--- config.mk ---
export PLATFORM = asap7
export DESIGN_NAME = guess_game_core
export DESIGN_NICKNAME = d
export VERILOG_FILES = /design/src/rtl/guess_game_core.sv
export SDC_FILE = /design/constraint.sdc
export NUM_CORES = 1
export LEC_CHECK = 0
export BUFFER_PORTS_ARGS = -buffer_cell BUFx2_ASAP7_75t_R
export CAP_MARGIN = 0
export CORE_MARGIN = 1
export CORE_UTILIZATION = 64
export CORNER = WC
export DETAILED_ROUTE_END_ITERATION = 8
export PLACE_DENSITY = 0.87
export REMOVE_ABC_BUFFERS = 1
export SLEW_MARGIN = 30
export SYNTH_ARGS = -nofsm -noshare
export SYNTH_HDL_FRONTEND = slang
export SYNTH_SLANG_ARGS = --single-unit
--- constraint.sdc ---
# times in ps, capacitances in fF
create_clock -name clk -period 1540 [get_ports clk]
set_input_delay 0 -clock clk [delete_from_list [all_inputs] [get_ports clk]]
set_output_delay 0 -clock clk [all_outputs]
set_load 5 [all_outputs]
--- src/rtl/guess_game_core.sv ---
// Code-guessing game core: a secret code is keyed in, then guesses are scored
// per position against it until a win or until the allowed turns run out.
module guess_game_core #(
  parameter int NSYM    = 4,
  parameter int MAXLEN  = 7,
  parameter int MINLEN  = 4,
  parameter int MAXTURN = 4,
  localparam int SW = (NSYM > 1) ? $clog2(NSYM) : 1,
  localparam int LW = $clog2(MAXLEN + 1),
  localparam int TW = $clog2(MAXTURN + 1)
) (
  input  logic              clk,
  input  logic              reset,
  input  logic [NSYM-1:0]   key,
  input  logic              enter,
  output logic [LW-1:0]     numa,
  output logic [LW-1:0]     numb,
  output logic [2:0]        phase,
  output logic [MAXLEN-1:0] suc,
  output logic [LW-1:0]     hits,
  output logic [TW-1:0]     turns_left,
  output logic              win,
  output logic              lose,
  output logic              equal,
  output logic              bigger,
  output logic              smaller
);

  typedef enum logic [2:0] {
    ST_SET   = 3'd0,
    ST_GUESS = 3'd1,
    ST_CHECK = 3'd2,
    ST_WON   = 3'd3,
    ST_LOST  = 3'd4
  } phase_t;

  localparam logic [LW-1:0] MAXL = LW'(MAXLEN);
  localparam logic [LW-1:0] MINL = LW'(MINLEN);

  function automatic logic is_single(input logic [NSYM-1:0] v);
    return (v != '0) && ((v & (v - NSYM'(1))) == '0);
  endfunction

  function automatic logic [SW-1:0] onehot_idx(input logic [NSYM-1:0] v);
    logic [SW-1:0] idx;
    idx = '0;
    for (int k = 0; k < NSYM; k++)
      if (v[k]) idx = SW'(k);
    return idx;
  endfunction

  function automatic logic [LW-1:0] popcount(input logic [MAXLEN-1:0] v);
    logic [LW-1:0] n;
    n = '0;
    for (int i = 0; i < MAXLEN; i++)
      n = n + LW'(v[i]);
    return n;
  endfunction

  phase_t            state, state_nx;
  logic [NSYM-1:0]   key_q;
  logic              enter_q;
  logic [SW-1:0]     secret [MAXLEN];
  logic [SW-1:0]     guess  [MAXLEN];

  logic [NSYM-1:0]   press;
  logic              enter_p, single;
  logic [SW-1:0]     sym;
  logic              store_a, store_b, do_check;
  logic [MAXLEN-1:0] suc_nx;
  logic [LW-1:0]     hits_nx;
  logic              is_win, last_turn;

  assign press     = key & ~key_q;
  assign enter_p   = enter & ~enter_q;
  assign single    = is_single(press);
  assign sym       = onehot_idx(press);
  assign phase     = state;
  assign last_turn = (turns_left == TW'(1));

  always_comb begin
    for (int i = 0; i < MAXLEN; i++)
      suc_nx[i] = (LW'(i) < numa) && (LW'(i) < numb) && (secret[i] == guess[i]);
  end

  assign hits_nx = popcount(suc_nx);
  assign is_win  = (numa == numb) && (hits_nx == numa);

  always_ff @(posedge clk) begin
    if (reset) state <= ST_SET;
    else       state <= state_nx;
  end

  always_comb begin
    state_nx = state;
    store_a  = 1'b0;
    store_b  = 1'b0;
    do_check = 1'b0;
    case (state)
      ST_SET: begin
        // A full secret advances without waiting for enter.
        if (numa == MAXL)                     state_nx = ST_GUESS;
        else if (enter_p && numa >= MINL)     state_nx = ST_GUESS;
        else if (single)                      store_a  = 1'b1;
      end
      ST_GUESS: begin
        if (enter_p && numb >= MINL)          state_nx = ST_CHECK;
        else if (single && numb < MAXL)       store_b  = 1'b1;
      end
      ST_CHECK: begin
        do_check = 1'b1;
        if (is_win)         state_nx = ST_WON;
        else if (last_turn) state_nx = ST_LOST;
        else                state_nx = ST_GUESS;
      end
      default: state_nx = state;
    endcase
  end

  always_ff @(posedge clk) begin
    if (reset) begin
      key_q      <= '0;
      enter_q    <= 1'b0;
      numa       <= '0;
      numb       <= '0;
      suc        <= '0;
      hits       <= '0;
      turns_left <= TW'(MAXTURN);
      win        <= 1'b0;
      lose       <= 1'b0;
      equal      <= 1'b0;
      bigger     <= 1'b0;
      smaller    <= 1'b0;
      for (int i = 0; i < MAXLEN; i++) begin
        secret[i] <= '0;
        guess[i]  <= '0;
      end
    end else begin
      key_q   <= key;
      enter_q <= enter;
      if (store_a) begin
        for (int i = 0; i < MAXLEN; i++)
          if (LW'(i) == numa) secret[i] <= sym;
        numa <= numa + LW'(1);
      end
      if (store_b) begin
        for (int i = 0; i < MAXLEN; i++)
          if (LW'(i) == numb) guess[i] <= sym;
        numb <= numb + LW'(1);
      end
      // Scoring: results are registered as CHECK closes.
      if (do_check) begin
        suc  <= suc_nx;
        hits <= hits_nx;
        if (is_win) begin
          win     <= 1'b1;
          equal   <= 1'b1;
          bigger  <= 1'b0;
          smaller <= 1'b0;
        end else begin
          turns_left <= turns_left - TW'(1);
          smaller    <= (numb > numa);
          bigger     <= (numb < numa);
          equal      <= (numb == numa);
          lose       <= last_turn;
          numb       <= '0;
          for (int i = 0; i < MAXLEN; i++)
            guess[i] <= '0;
        end
      end
    end
  end

endmodule

==> impl_metrics.json <==
{
  "outcome": "complete, no violations",
  "hold_path_class": "input port to flip-flop",
  "diodes": 0,
  "hold_violations": 0,
  "postCtsSetupRepairBufs": 0,
  "synth_warnings": 1,
  "crit_path_start_kind": "flip-flop",
  "hold_depth": 5,
  "clockBufferDepth": 2,
  "pwr-share-clk_pct": 28.2,
  "power.leakage_uw": 0.700,
  "fmax_ghz": 0.984,
  "wl_um": 857,
  "worst-r2r-cell-count": 15,
  "p_sw_share_pct": 31.3,
  "fp.dieW_um": 10.6,
  "netlist_top_cells_count": "DFFHQNx1 (60), INVx1 (43), NAND2x1 (35)",
  "yosysMostFrequentCell": "DFFHQNx1",
  "path_clk_slew_ps": 51,
  "num_io_pins": 34,
  "num_rows": 31,
  "cp.arrival_ps": 1118,
  "initial_core_util_pct": 66.5,
  "synth_area_leaders": "DFFHQNx1 (37%), OA211x2 (7.8%), NAND2x1 (6.4%)",
  "numCtsBuffers": 9,
  "p_switching_uw": 33.2,
  "power_frac_seq_pct": 43.0,
  "nets": 401,
  "layout-drive-gt1-share_pct": 40.0,
  "ys.flop_type": "DFFHQNx1",
  "fp.dieH_um": 10.6,
  "min_period_over_period_pct": 66.0,
  "grt_start_max_net_pins": 45,
  "seq_area_frac_synth_pct": 36.6,
  "grtUsageTotal_pct": 9.62,
  "min_from": "reset",
  "tightest_slew_ps": 196,
  "fin_tns_setup_ps": 0,
  "dp_hpwl_um": 593,
  "min_period_ps": 1017,
  "yosys.area_share.adder_pct": 1.98,
  "dp_cells": 417,
  "firstDrtPassIters": 4,
  "startpoint": "numb[2]$_SDFF_PP0_",
  "post_layout_nonfiller_instances": 457,
  "skew_ps": 9.18,
  "cp_max_fo": 17,
  "routed_via_density": 7.02,
  "synth_cell_types": 41,
  "synthArstFlopShare_pct": 0,
  "setup-violations-final": 0,
  "vdd_drop_max_mv": 0.595,
  "ant_nets": 0,
  "max_slew_margin_pct": 38.7,
  "postSynthAreaPerCell_um2": 0.129,
  "synth_cells": 370,
  "synth_compound_area_share_pct": 19.4,
  "cts_tree": "done",
  "pwr_density_cell_nw_per_um2": 2050,
  "coreArea_um2": 71.9,
  "critPathCaptureType": "flip-flop",
  "drc": 0,
  "root_buffer": "BUFx2",
  "insertion_delay_ps": 95,
  "comb_power_share_pct": 28.8,
  "yosysTopAreaCell": "DFFHQNx1",
  "syn_to_final_growth_pct": 8.54,
  "wire_per_inst_um": 1.88,
  "grt_pass1_wl_um": 1390,
  "dr_total_vias": 3208,
  "maxCapViolCount": 0,
  "gp_congestion": 0.569,
  "synth_area_um2": 47.8,
  "io_buffers": 33,
  "rsz0062_at_grt": "false",
  "synthXorXnorAreaFrac_pct": 6.81,
  "intPower_uw": 72.2,
  "synth_simple_gate_area_share_pct": 22.6,
  "cp_data_required_time_ps": 1641,
  "critical_path_class": "flip-flop to flip-flop",
  "grt_pass1_vias": 2936,
  "reg2reg_from": "numb[2]$_SDFF_PP0_",
  "die_area_um2": 113,
  "grt_overflow": 0,
  "drt_iter0_drc": 96,
  "slew_viol_final": 0,
  "synth_top_area_share_pct": 36.6,
  "synth_comb_area_leader": "simple AND/OR/NAND/NOR gates",
  "cts.sinks": 60,
  "ys_seq_elements": 60,
  "htree_levels": 3
}
[layer usage]
metal  wire (um)  track usage (%)  up-vias
M7             0                0        -
M6             0                0        0
M5            26             3.49        2
M4            88             2.92       29
M3           431             19.7      188
M2           310             20.6     1740
M1             -                -     1249
[what timing repair did]
| item | CTS | global route |
|---|---|---|
| resized for setup | 0 | 0 |
| endpoints found under the hold margin | 17 | 0 |
| hold buffers | 20 | 0 |
[path summary, 6_finish.rpt]
path | slack, ps | endpoint
worst max register to register | 523 | guess[4][1]$_SDFFCE_PN0P_
worst min register to register | 81 | win$_SDFFE_PP0P_
worst max-delay path | 523 | guess[4][1]$_SDFFCE_PN0P_
worst min-delay path | 5 | turns_left[2]$_SDFFE_PP1P_
[cells by family after synthesis]
logic type | Yosys count
AOI/OAI and AO/OA | 79
and+or+nand+nor | 113
DFF | 60
buffers and inverters | 93
xor gates and xnor gates | 20
adders and majority gates | 5
[flip-flops by register name, indices dropped and copies added (netlist names)]
register	cells
win	1
enter_q	1
hits	3
equal	1
phase	3
turns_left	3
secret	14
smaller	1
key_q	4
bigger	1
guess	14
numa	3
lose	1
numb	3
suc	7
[power groups by stage]
stage | clock network [uW] | logic, uW | registers, uW
detailed placement | 0 | 29.3 | 47.3
global placement | 0 | 29.0 | 47.2
CTS | 30.0 | 30.1 | 45.6
floorplan | 0 | 24.1 | 46.8
global route | 31.0 | 32.0 | 45.9
finish | 29.9 | 30.6 | 45.7
[worst max-delay path: stages, from the launching register on]
cell and delay, ps:
DFFHQNx1 160, AND3x1 62, OR4x1 64, INVx1 28, FAx1 65, INVx1 27, FAx1 88, FAx1 63
FAx1 107, XNOR2x2 70, OA211x2 64, AO21x2 57, NAND2x1 65, OR3x1 49, OAI21x1 18, BUFx2 33
[cell type report]
class	instances	area [um^2]
Multi-Input combinational cell	217	24.3
Fill cell	368	20.0
Sequential cell	60	17.5
Timing Repair Buffer	57	4.39
Inverter	45	2.03
Clock buffer	15	1.81
Tap cell	62	1.81
Clock inverter	1	0.0729
[cell usage in the layout, fill, tap and decap left out, drive strengths merged, types with 3 or more instances in the layout]
cell and instances:
BUF 72, AO21 10, NOR2 8, INV 46, XOR2 5, AO32 3
OA211 32, OR3 16, AOI21 9, OR2 4, FA 4, OA21 6
AND4 6, XNOR2 15, AND3 12, DFFHQN 60, OR4 10, NAND2 35
OAI21 9, AND2 15
[per-stage QoR]
| stage | hold WS [ps] | total power (uW) | setup WS, ps | area [um^2] | utilization [%] |
|---|---|---|---|---|---|
| 2_1_floorplan | -8.68 | 70.9 | 597 | 43.8 | - |
| 3_3_place_gp | 38.6 | 76.2 | 559 | 48.0 | 66.8 |
| 3_5_place_dp | 38.7 | 76.6 | 536 | 48.0 | 66.8 |
| 4_1_cts | 7.91 | 106 | 527 | 51.3 | 71.4 |
| 5_1_grt | 2.08 | 109 | 496 | 51.9 | 72.2 |
| 6_report | 4.85 | 106 | 523 | 51.9 | 72.2 |
(Power assumes the default switching activity.)
